File: src/rtl/dpad_pkg.sv
// Shared definitions for the d-pad conditioner: direction indices,
// auto-repeat FSM states and the arbitration priority order.
package dpad_pkg;

    localparam int NUM_DIRS = 4;

    typedef logic [1:0] dir_idx_t;

    localparam dir_idx_t DIR_LEFT  = 2'd0;
    localparam dir_idx_t DIR_DOWN  = 2'd1;
    localparam dir_idx_t DIR_UP    = 2'd2;
    localparam dir_idx_t DIR_RIGHT = 2'd3;

    typedef enum logic [1:0] {
        IDLE,
        DELAY,
        REPEAT,
        LOCKOUT
    } rpt_state_t;

    // Highest priority first.
    localparam dir_idx_t PRIORITY_ORDER [NUM_DIRS] = '{DIR_UP, DIR_DOWN, DIR_LEFT, DIR_RIGHT};

    function automatic int cnt_width(input int unsigned n);
        return (n <= 1) ? 1 : $clog2(n);
    endfunction

endpackage

File: src/rtl/dpad_conditioner_debounce_cell.sv
// One button: 2-FF synchronizer, optional inversion, and a debounce counter
// that only lets a level change through after DEBOUNCE_CYCLES stable cycles.
module debounce_cell
    import dpad_pkg::*;
#(
    parameter int unsigned DEBOUNCE_CYCLES = 125000,
    parameter bit          ACTIVE_LOW      = 1'b0
) (
    input  logic clk,
    input  logic reset,
    input  logic raw,
    output logic level
);

    localparam int            CW       = cnt_width(DEBOUNCE_CYCLES);
    localparam logic [CW-1:0] CNT_LAST = CW'(DEBOUNCE_CYCLES - 1);

    logic [1:0]    sync;
    logic [CW-1:0] cnt;
    logic          s;

    assign s = sync[1];

    always_ff @(posedge clk) begin
        if (reset) begin
            sync  <= '0;
            cnt   <= '0;
            level <= 1'b0;
        end else begin
            // NOTE: non-blocking assignments throughout so every flop samples
            // the pre-edge value; blocking here would collapse the sync chain.
            sync <= {sync[0], raw ^ ACTIVE_LOW};
            if (s == level) begin
                cnt <= '0;
            end else if (cnt == CNT_LAST) begin
                level <= ~level;
                cnt   <= '0;
            end else if (cnt != '1) begin
                cnt <= cnt + 1'b1;
            end
        end
    end

endmodule

File: src/rtl/dpad_conditioner.sv
// D-pad conditioner: four debounce cells feeding per-button press/auto-repeat
// FSMs, with a fixed-priority arbiter producing registered one-hot move pulses.
module dpad_conditioner
    import dpad_pkg::*;
#(
    parameter int unsigned DEBOUNCE_CYCLES = 125000,
    parameter int unsigned REPEAT_DELAY    = 6250000,
    parameter int unsigned REPEAT_PERIOD   = 2500000,
    parameter bit          REPEAT_EN       = 1'b1,
    parameter bit          ACTIVE_LOW      = 1'b0
) (
    input  logic                clk,
    input  logic                reset,
    input  logic [NUM_DIRS-1:0] button_raw,
    input  logic                enable,
    output logic [NUM_DIRS-1:0] dpad_level,
    output logic [NUM_DIRS-1:0] dpad_pulse
);

    localparam int RW_DELAY  = cnt_width(REPEAT_DELAY);
    localparam int RW_PERIOD = cnt_width(REPEAT_PERIOD);
    localparam int RW        = (RW_DELAY > RW_PERIOD) ? RW_DELAY : RW_PERIOD;

    localparam logic [RW-1:0] DELAY_LAST  = RW'(REPEAT_DELAY - 1);
    localparam logic [RW-1:0] PERIOD_LAST = RW'(REPEAT_PERIOD - 1);

    rpt_state_t          state   [NUM_DIRS];
    logic [RW-1:0]       rpt_cnt [NUM_DIRS];
    logic [NUM_DIRS-1:0] req;
    logic [NUM_DIRS-1:0] grant;
    logic [NUM_DIRS-1:0] pulse_q;
    logic                found;

    for (genvar gi = 0; gi < NUM_DIRS; gi++) begin : g_cell
        debounce_cell #(
            .DEBOUNCE_CYCLES(DEBOUNCE_CYCLES),
            .ACTIVE_LOW     (ACTIVE_LOW)
        ) u_cell (
            .clk  (clk),
            .reset(reset),
            .raw  (button_raw[gi]),
            .level(dpad_level[gi])
        );
    end

    always_comb begin
        // NOTE: default every output first so no path leaves req holding a
        // stale value, which would infer a latch.
        req = '0;
        for (int i = 0; i < NUM_DIRS; i++) begin
            if (dpad_level[i] && enable) begin
                case (state[i])
                    IDLE:    req[i] = 1'b1;
                    DELAY:   req[i] = REPEAT_EN && (rpt_cnt[i] == DELAY_LAST);
                    REPEAT:  req[i] = (rpt_cnt[i] == PERIOD_LAST);
                    default: req[i] = 1'b0;
                endcase
            end
        end
    end

    // Losing requests are dropped; their FSMs advance regardless.
    always_comb begin
        grant = '0;
        found = 1'b0;
        for (int p = 0; p < NUM_DIRS; p++) begin
            if (!found && req[PRIORITY_ORDER[p]]) begin
                grant[PRIORITY_ORDER[p]] = 1'b1;
                found = 1'b1;
            end
        end
    end

    always_ff @(posedge clk) begin
        if (reset) begin
            pulse_q <= '0;
            // NOTE: these are four small per-button registers, not a RAM, so
            // resetting the whole array is cheap and keeps the FSMs defined.
            for (int i = 0; i < NUM_DIRS; i++) begin
                state[i]   <= IDLE;
                rpt_cnt[i] <= '0;
            end
        end else begin
            pulse_q <= grant;
            for (int i = 0; i < NUM_DIRS; i++) begin
                if (!dpad_level[i]) begin
                    state[i]   <= IDLE;
                    rpt_cnt[i] <= '0;
                end else begin
                    case (state[i])
                        IDLE: begin
                            rpt_cnt[i] <= '0;
                            state[i]   <= enable ? DELAY : LOCKOUT;
                        end
                        DELAY: begin
                            if (!enable) begin
                                state[i] <= LOCKOUT;
                            end else if (REPEAT_EN) begin
                                if (rpt_cnt[i] == DELAY_LAST) begin
                                    rpt_cnt[i] <= '0;
                                    state[i]   <= REPEAT;
                                end else if (rpt_cnt[i] != '1) begin
                                    rpt_cnt[i] <= rpt_cnt[i] + 1'b1;
                                end
                            end
                        end
                        REPEAT: begin
                            if (!enable) begin
                                state[i] <= LOCKOUT;
                            end else if (rpt_cnt[i] == PERIOD_LAST) begin
                                rpt_cnt[i] <= '0;
                            end else if (rpt_cnt[i] != '1) begin
                                rpt_cnt[i] <= rpt_cnt[i] + 1'b1;
                            end
                        end
                        LOCKOUT: state[i] <= LOCKOUT;
                        default: state[i] <= IDLE;
                    endcase
                end
            end
        end
    end

    // A pulse requested just before enable drops must not leak out.
    assign dpad_pulse = pulse_q & {NUM_DIRS{enable}};

endmodule

File: config.mk
export PLATFORM = ihp-sg13g2
export DESIGN_NAME = dpad_conditioner
export DESIGN_NICKNAME = d
export VERILOG_FILES = /design/src/rtl/dpad_pkg.sv /design/src/rtl/dpad_conditioner_debounce_cell.sv /design/src/rtl/dpad_conditioner.sv
export SDC_FILE = /design/constraint.sdc
export NUM_CORES = 1
export LEC_CHECK = 0
export BUFFER_PORTS_ARGS = -buffer_cell sg13g2_buf_4
export CAP_MARGIN = 10
export CORE_UTILIZATION = 56
export CTS_BUF_LIST = sg13g2_buf_4 sg13g2_buf_8 sg13g2_buf_16
export DETAILED_ROUTE_END_ITERATION = 10
export HOLD_SLACK_MARGIN = 0.12
export PLACE_DENSITY = 0.79
export SLEW_MARGIN = 20
export SYNTH_ARGS = -nofsm -noshare
export SYNTH_HDL_FRONTEND = slang
export SYNTH_SLANG_ARGS = --single-unit
File: constraint.sdc
create_clock -name clk -period 3.45 [get_ports clk]
set_input_delay 0.5175 -clock clk [delete_from_list [all_inputs] [get_ports clk]]
set_output_delay 0.5175 -clock clk [all_outputs]
set_load 0.02 [all_outputs]
==> flow_summary.toml, run 1 <==
[place]
dp_hpwl_um = 20300
port_buffers = 14
gp_congestion = 0.469
place_area_um2 = 19800

[timing]
rsz0062_at_grt = "false"
slew_headroom = 0.798
drv_fanout = 1
worst_clock_skew_ns = 0.00730
fmax_ghz = 0.454
fin_crit_ns = 2.20
slew_violations = 0
worst_hold_slack_ns = 0.257
period_share = 0.638
hold_viol_final = 0
setup_viol = 0
worst_pin_slew_ns = 0.507
fin_tns_setup_ns = 0

[global_routing]
first_global_vias = 8095
grt_pass1_wl_um = 46600
grt.total_usage = 0.0781
gr-total-overflow = 0
grt_start_max_net_pins = 17
antenna_found_initial = 0

[critical_path]
slowest_stage = "nor4_1"
worst_setup_path_start_kind = "flip-flop"
worstPathCellList = "nand4_1 > nor4_1 > nand3_1 > a22oi_1 > buf_1 > buf_1 > or2_1 > o21ai_1 > a21o_1"
arrival_ns = 2.46
end_kind = "flip-flop"
cp.required_ns = 3.71
reg2reg_slack_ns = 1.25
slowest_delay_ns = 0.34
path_class = "flip-flop to flip-flop"
cpMostUsedCell = "buf_1"
crit_fanout = 8

[detailed_routing]
drtIter0Drc = 425
viasPerCell = 5.87
first_pass_iters = 5
drtAntennaViolNets = 0
vias = 8179
drc = 0
wl_per_cell_um = 19.7
routed_wl_um = 27400

[floorplanning]
rows = 48
die_h_um = 220
tap_cells = 0
die_x_um = 220
num_io_pins = 15
start_util = 0.571
core-area_um2 = 33400
dieArea_um2 = 48300

[synth]
yosysWarnings = 1
yosysMostFrequentCell = "dfrbpq_1"
synth_top_area_frac = 0.472
synthCells = 1212
synth_cell_types = 36
ys_seq_area_frac = 0.472
synth_ff_type = "dfrbpq_1"
synth_area_per_cell_um2 = 15.8
yosys-top-cells-area = "dfrbpq_1 (47%), nor2_1 (5.4%), xnor2_1 (3.6%)"
ys_top_cells_by_count = "dfrbpq_1 (184), nor2_1 (142), nand2_1 (89)"
synth_top_area_cell = "dfrbpq_1"
netlist_area_um2 = 19100
synth-seq-cells = 184

[pwr]
power.switching_mw = 0.702
clock_power_share = 0.411
p_comb_frac = 0.009
seq_power_share = 0.580
internal-power_mw = 4.29
p_per_area_nw_per_um2 = 234
total_power_mw = 4.99
p_sw_frac = 0.141
p_leak_nw = 859
irDropWorstVdd_v = 0.0109

[clocking]
clock_sinks = 184
cts.repair.resized = 0
clock_path_buffers = 3
clockRootBuffer = "buf_8"
htree_levels = 5
cts_made_buffers = 49
clk_latency_ns = 0.37
cts-hold-fix-buffers = 0
cts_tree = "built"
path_clk_slew_ns = 0.03
cts_setup_buffers = 0

[finish]
num_antenna_cells = 0
n_fill_cell = 1674
regArea_um2 = 9010
nets = 1394
layout-drive-gt1-share = 0.0503
area_growth_pct = 11.7
multiInputGateArea_um2 = 8670
design_area_um2 = 21300

[outcome]
violations = "max-fanout violations"
outcome = "finished with violations"

[worst_hold_path]
hold_path_class = "flip-flop to flip-flop"

[flow_run]
maxCapViolCount = 0
==> layer usage <==
metal / routed length [um] / global-route usage / vias up
Metal1: - / - / 4446
Metal5: 7 / 0 / -
Metal2: 15400 / 0.205 / 3572
Metal4: 807 / 0.000364 / 2
Metal3: 11200 / 0.116 / 159
==> through the flow <==
step,util,instances,setup slack (ns)
after floorplan,-,1395,1.66
after global placement,0.592,1336,1.30
after detailed placement,0.592,1336,1.29
after CTS,0.638,1393,1.27
after global routing,0.638,1393,1.02
final,0.638,1393,1.25
==> power groups by stage <==
stage	Clock [mW]	Sequential (mW)	Combinational [mW]
floorplan	0	2.92	0.0336
global placement	0	2.92	0.0413
detailed placement	0	2.92	0.0417
CTS	2.08	2.89	0.0417
global route	2.17	2.89	0.0520
finish	2.05	2.90	0.0447
==> registers in the layout, summed over array words and instances (netlist names) <==
signal and count:
g_cell.u_cell.cnt 68, state 8, g_cell.u_cell.sync 8, rpt_cnt 92
pulse_q 4, g_cell.u_cell.level 4
==> worst paths after layout <==
kind                                                     startpoint                             endpoint  cells after the start
worst min-delay path            g_cell[1].u_cell.sync[0]$_SDFF_PP0_  g_cell[1].u_cell.sync[1]$_SDFF_PP0_                      1
worst max register to register          rpt_cnt[0][1]$_SDFFCE_PN0P_         rpt_cnt[0][10]$_SDFFCE_PN0P_                      9
worst max-delay path                    rpt_cnt[0][1]$_SDFFCE_PN0P_         rpt_cnt[0][10]$_SDFFCE_PN0P_                      9
worst min register to register  g_cell[1].u_cell.sync[0]$_SDFF_PP0_  g_cell[1].u_cell.sync[1]$_SDFF_PP0_                      1
==> critical path, delay by kind of cell (launching register included) <==
family / cells / cell delay (ns)
simple gates: 4 / 1.04
compound gates: 3 / 0.49
buf+inv: 2 / 0.35
flops: 1 / 0.20
==> cell usage in the layout, fill, tap and decap left out, drive strengths merged, types with 3 or more instances in the layout <==
cell    count
a221oi      3
inv        65
o21ai      65
and3       16
a21o       47
nor2      143
dfrbpq    184
xnor2      47
a22oi       5
or4         8
xor2       34
nand2b     27
nor2b      27
nand4      35
and2       34
tiehi     184
and4       29
nor4       58
nand3      57
a21oi      38
or2        22
nor3       57
buf        98
mux2       17
nand2      90
==> kinds of logic (layout without fill, tap and decap cells) <==
group / Yosys count / after routing / synth area share
AO/OA/AOI/OAI: 158 / 158 / 0.0853
XOR/XNOR: 81 / 81 / 0.0616
buffers and inverters: 165 / 163 / 0.0737
flip-flops: 184 / 184 / 0.472
multiplexers: 17 / 17 / 0.0162
other: 1 / 184 / 0.000380
AND/OR/NAND/NOR: 606 / 606 / 0.291
==> final cells by class <==
cell class | count | share of cell area
repair buffers | 49 | 0.0214
inverters | 57 | 0.0146
flip-flops and latches | 184 | 0.422
clock buffers | 49 | 0.0705
multi-input cells | 862 | 0.406
tie cells | 184 | 0.0626
clock inverters | 8 | 0.00204
Power figures use the tool's default switching activity.
==> inputs of run 2 (changes only) <==
Settings changed: ABC_AREA from default to 1.
Clock period 3.45 ns to 2.27 ns, I/O delays scaled along.
==> flow_summary.toml, run 2 <==
[global_routing]
grt_start_max_net_pins = 17
grt_pass1_wl_um = 49000
gr-total-overflow = 0
first_global_vias = 8673
antenna_found_initial = 0
grt.total_usage = 0.0824

[critical_path]
end_kind = "flip-flop"
cp.required_ns = 2.52
timing.rr.start = "rpt_cnt[0][0]$_SDFFCE_PN0P_"
reg2reg_slack_ns = 0.09
worst_setup_path_start_kind = "flip-flop"
worstSetupStartpoint = "rpt_cnt[0][0]$_SDFFCE_PN0P_"
rr_endpoint = "rpt_cnt[0][2]$_SDFFCE_PN0P_"
reg2reg_depth = 19
crit_fanout = 8
arrival_ns = 2.44
path_class = "flip-flop to flip-flop"

[clocking]
cts_tree = "built"
clock_path_buffers = 3
path_clk_slew_ns = 0.03
clockRootBuffer = "buf_8"
clk_latency_ns = 0.38
htree_levels = 5
clock_sinks = 184
cts_made_buffers = 49

[timing]
rsz0062_at_grt = "true"
hold_viol_final = 0
setup_viol = 0
drv_fanout = 1
fin_tns_setup_ns = 0
slew_violations = 0
fmax_ghz = 0.458
slew_headroom = 0.863
fin_crit_ns = 2.18
worst_clock_skew_ns = 0.0106
worst_pin_slew_ns = 0.343
period_share = 0.962

[synth]
yosys-top-cells-area = "dfrbpq_1 (48%), nand2_1 (8.7%), nand3_1 (6.1%)"
synth_top_area_cell = "dfrbpq_1"
synthCells = 1311
synth_top_area_frac = 0.476
yosysMostFrequentCell = "nand2_1"
yosysWarnings = 1
ys_seq_area_frac = 0.476
synth_area_per_cell_um2 = 14.4
synth_ff_type = "dfrbpq_1"
synth-seq-cells = 184
synth_cell_types = 35
ys_top_cells_by_count = "nand2_1 (226), dfrbpq_1 (184), inv_1 (157)"
netlist_area_um2 = 18900

[pwr]
clock_power_share = 0.409
total_power_mw = 7.60
p_sw_frac = 0.141
power.switching_mw = 1.07
p_leak_nw = 789
irDropWorstVdd_v = 0.00495
seq_power_share = 0.579
p_per_area_nw_per_um2 = 340
internal-power_mw = 6.52
p_comb_frac = 0.011

[flow_run]
maxCapViolCount = 0

[place]
gp_congestion = 0.478
port_buffers = 14
place_area_um2 = 20300
dp_hpwl_um = 22100

[detailed_routing]
drtIter0Drc = 500
first_pass_iters = 4
drtAntennaViolNets = 0
viasPerCell = 5.70
routed_wl_um = 29900
drc = 0
vias = 9164
wl_per_cell_um = 18.6

[floorplanning]
num_io_pins = 15
die_x_um = 219
die_h_um = 219
rows = 48
dieArea_um2 = 47900
tap_cells = 0
core-area_um2 = 33300
start_util = 0.569

[finish]
mostFrequentLayoutCell = "nand2_1"
design_area_um2 = 22300
regMostFlops = "rpt_cnt"
largest_reg_flops = 92
area_growth_pct = 18.0
n_fill_cell = 1640
layout_common_cells = "nand2_1 (221), tiehi (184), dfrbpq_1 (182)"
num_antenna_cells = 0
largestRegisters = "rpt_cnt (92), g_cell.u_cell.cnt (68)"
nets = 1609
layout-drive-gt1-share = 0.0852

[outcome]
violations = "max-fanout violations"
outcome = "finished with violations"

[worst_hold_path]
hp-start = "reset"
min_path_cells = 2
hold_path_class = "primary input to flip-flop"
hold-path-endpoint = "pulse_q[1]$_SDFF_PP0_"
-- run 2: cell count changes after synthesis, sizes merged, moves of 27 or more --
| cell | change |
|---|---|
| nand3 | +71 |
| buf | -52 |
| and4 | -28 |
| and2 | -27 |
| nand2 | +147 |
| a21o | -46 |
| inv | +102 |
-- run 2: layout make-up --
| class | instances | area [um^2] | share of cell area |
|---|---|---|---|
| multi-input cells | 911 | 8460 | 0.379 |
| flip-flops and latches | 184 | 9020 | 0.404 |
| clock inverters | 8 | 43.5 | 0.00195 |
| clock buffers | 49 | 1500 | 0.0674 |
| inverters | 159 | 898 | 0.0402 |
| tie cells | 184 | 1340 | 0.0598 |
| repair buffers | 113 | 1070 | 0.0479 |
-- run 2: worst max-delay path by stage --
stage                                  end  slack, ns  cells past startpoint
6_report       rpt_cnt[0][2]$_SDFFCE_PN0P_       0.09                     19
5_1_grt        rpt_cnt[0][7]$_SDFFCE_PN0P_      -0.08                     19
4_1_cts        rpt_cnt[0][2]$_SDFFCE_PN0P_       0.02                     19
3_5_place_dp   rpt_cnt[0][1]$_SDFFCE_PN0P_      -0.03                     18
3_3_place_gp   rpt_cnt[0][1]$_SDFFCE_PN0P_       0.13                     18
2_1_floorplan  rpt_cnt[0][5]$_SDFFCE_PN0P_       0.32                     19
-- run 2: logic make-up after synthesis --
family                    after synthesis  share of synthesized area
DFF                                   184                      0.476
AOI/OAI and AO/OA                     120                     0.0583
buffers and inverters                 215                     0.0799
other                                   1                   0.000384
xor gates and xnor gates               75                     0.0575
and+or+nand+nor                       716                      0.328
-- run 2: worst max-delay path, stage by stage, from the launching register on --
cell      delay (ns)
dfrbpq_2        0.20
nand2_2         0.07
nor2b_2         0.07
nand2_2         0.09
nor2_2          0.10
nand2_2         0.07
nor2b_2         0.08
nand2_2         0.07
nor2_2          0.08
nand2_2         0.09
nor3_2          0.16
nand4_1         0.18
nor3_2          0.15
nand4_1         0.17
nand2_1         0.09
buf_4           0.14
inv_16          0.03
buf_2           0.11
nand2_1         0.06
nand2_1         0.06
-- run 2: power by group through the flow --
stage	combinational, mW	clock (mW)	sequential [mW]
global placement	0.0741	0	4.44
finish	0.0873	3.11	4.40
detailed placement	0.0750	0	4.44
global route	0.101	3.30	4.40
floorplan	0.0602	0	4.44
CTS	0.0794	3.16	4.40
-- run 2: stage by stage --
step           worst slack (ns)  instances  hold WS (ns)   util
5_1_grt                 -0.0808       1608         0.137  0.671
3_5_place_dp            -0.0273       1510         0.254  0.611
4_1_cts                  0.0242       1577         0.142  0.661
2_1_floorplan             0.319       1494         0.246      -
6_report                 0.0867       1608         0.153  0.671
3_3_place_gp              0.127       1510         0.249  0.611
-- run 2: routing by layer --
metal   routed length (um)  vias to the layer above  global-route usage  part of all wire
Metal5                  65                        -                   0            0.0022
Metal4                1240                        8             0.00120             0.041
Metal3               12200                      246               0.123              0.41
Metal2               16400                     4032               0.215              0.55
Metal1                   -                     4878                   -                 -
-- run 2: timing repair --
action	CTS	global route
endpoints found under the hold margin	4	0
hold buffers	4	0
pin swaps	1	9
setup buffers	6	31
resized for setup	2	28
endpoints found under the setup margin	8	93
==> inputs of run 3 (changes only) <==
Settings changed: ABC_AREA 1 to default, CTS_BUF_LIST sg13g2_buf_4 sg13g2_buf_8 sg13g2_buf_16 to sg13g2_buf_8.
==> flow_summary.toml, run 3 (synthesis results as in run 1) <==
[outcome]
outcome = "finished with violations"
violations = "max-fanout violations"

[timing]
worst_hold_slack_ns = 0.189
rsz0062_at_grt = "false"
drv_fanout = 1
finalWorstSetupSlack_ns = 0.235
slew_headroom = 0.789
fin_crit_ns = 2.04
worst_clock_skew_ns = 0.00388
hold_viol_final = 0
slew_violations = 0
worst_pin_slew_ns = 0.528
setup_viol = 0
period_share = 0.896
fmax_ghz = 0.491
fin_tns_setup_ns = 0

[clocking]
path_clk_slew_ns = 0.03
clock_path_buffers = 3
cts.repair.resized = 0
clockRootBuffer = "buf_8"
cts_made_buffers = 49
cts-hold-fix-buffers = 0
htree_levels = 5
clock_sinks = 184
cts_tree = "built"
cts_setup_buffers = 0
clk_latency_ns = 0.30

[worst_hold_path]
min_path_cells = 2
hold-path-endpoint = "g_cell[3].u_cell.sync[0]$_SDFF_PP0_"
hp-start = "button_raw[3]"
hold_path_class = "primary input to flip-flop"

[place]
place_area_um2 = 19800
port_buffers = 14
dp.cells = 1343
gp_congestion = 0.466
dp_hpwl_um = 20100
dpl_worst_slack_ns = 0.273

[finish]
final_util = 0.629
num_antenna_cells = 0
n_fill_cell = 1713
layout_common_cells = "dfrbpq_1 (184), tiehi (184), nor2_1 (142)"
largestRegisters = "rpt_cnt (92), g_cell.u_cell.cnt (68)"
fin_cells = 1400
layout-drive-gt1-share = 0.0514
design_area_um2 = 21000
area_growth_pct = 10.2
nets = 1401
regMostFlops = "rpt_cnt"
largest_reg_flops = 92

[global_routing]
grt_start_max_net_pins = 17
first_global_vias = 8105
grt_pass1_wl_um = 46200
gr-total-overflow = 0
antenna_found_initial = 0
grt.total_usage = 0.0766

[critical_path]
cpMostUsedCell = "and4_1"
worst_setup_path_start_kind = "flip-flop"
rr_endpoint = "rpt_cnt[3][14]$_DFFE_PP_"
slowest_delay_ns = 0.33
worstSetupStartpoint = "rpt_cnt[3][0]$_DFFE_PP_"
timing.rr.start = "rpt_cnt[3][0]$_DFFE_PP_"
arrival_ns = 2.22
end_kind = "flip-flop"
reg2reg_slack_ns = 0.23
crit_fanout = 8
worstPathCellList = "and4_1 > nand4_1 > nor4_2 > and4_1 > or2_2 > buf_2 > buf_1 > o21ai_1 > a21o_1"
cp.required_ns = 2.46
path_class = "flip-flop to flip-flop"
slowest_stage = "nand4_1"
reg2reg_depth = 9

[floorplanning]
tap_cells = 0
num_io_pins = 15
die_h_um = 220
core-area_um2 = 33400
start_util = 0.571
dieArea_um2 = 48300
rows = 48
die_x_um = 220

[detailed_routing]
vias = 8183
first_pass_iters = 5
viasPerCell = 5.85
drtAntennaViolNets = 0
wl_per_cell_um = 19.3
drc = 0
drtIter0Drc = 322
routed_wl_um = 27000

[pwr]
total_power_mw = 6.96
p_leak_nw = 863
p_per_area_nw_per_um2 = 331
irDropWorstVdd_v = 0.00522

[flow_run]
maxCapViolCount = 0
-- run 3: report_power, final --
group          total [mW]  switching (mW)  internal, mW
registers            4.40         0.00241          4.40
logic              0.0687          0.0542        0.0144
clock network        2.49           0.901          1.59
-- run 3: area by class of cell --
type | instances | area [um^2] | share of cell area
clock inverters | 8 | 43.5 | 0.00207
clock buffers | 49 | 1160 | 0.0549
inverters | 57 | 312 | 0.0148
flip-flops and latches | 184 | 9010 | 0.428
repair buffers | 56 | 512 | 0.0243
tie cells | 184 | 1340 | 0.0635
multi-input cells | 862 | 8670 | 0.412
-- run 3: critical path: cells and delay by family (launching register included) --
kind	cells	cell delay, ns
AND/OR/NAND/NOR	5	1.20
buffers and inverters	2	0.27
AO/OA/AOI/OAI	2	0.22
flip-flops	1	0.23
-- run 3: worst max-delay path by stage --
stage	end	slack [ns]	depth (start not counted)
floorplan	rpt_cnt[3][11]$_DFFE_PP_	0.60	12
global placement	rpt_cnt[3][1]$_DFFE_PP_	0.33	9
detailed placement	rpt_cnt[3][14]$_DFFE_PP_	0.27	9
CTS	rpt_cnt[3][14]$_DFFE_PP_	0.25	9
global route	rpt_cnt[0][12]$_SDFFCE_PN0P_	0.04	9
finish	rpt_cnt[3][14]$_DFFE_PP_	0.23	9
-- run 3: per-layer routing --
metal | GRT usage | vias up | wire [um] | share of wire
Metal5 | 0 | - | 8 | 0.00030
Metal4 | 0.00137 | 2 | 1050 | 0.039
Metal3 | 0.115 | 200 | 11000 | 0.41
Metal2 | 0.199 | 3527 | 14900 | 0.55
Metal1 | - | 4454 | - | -
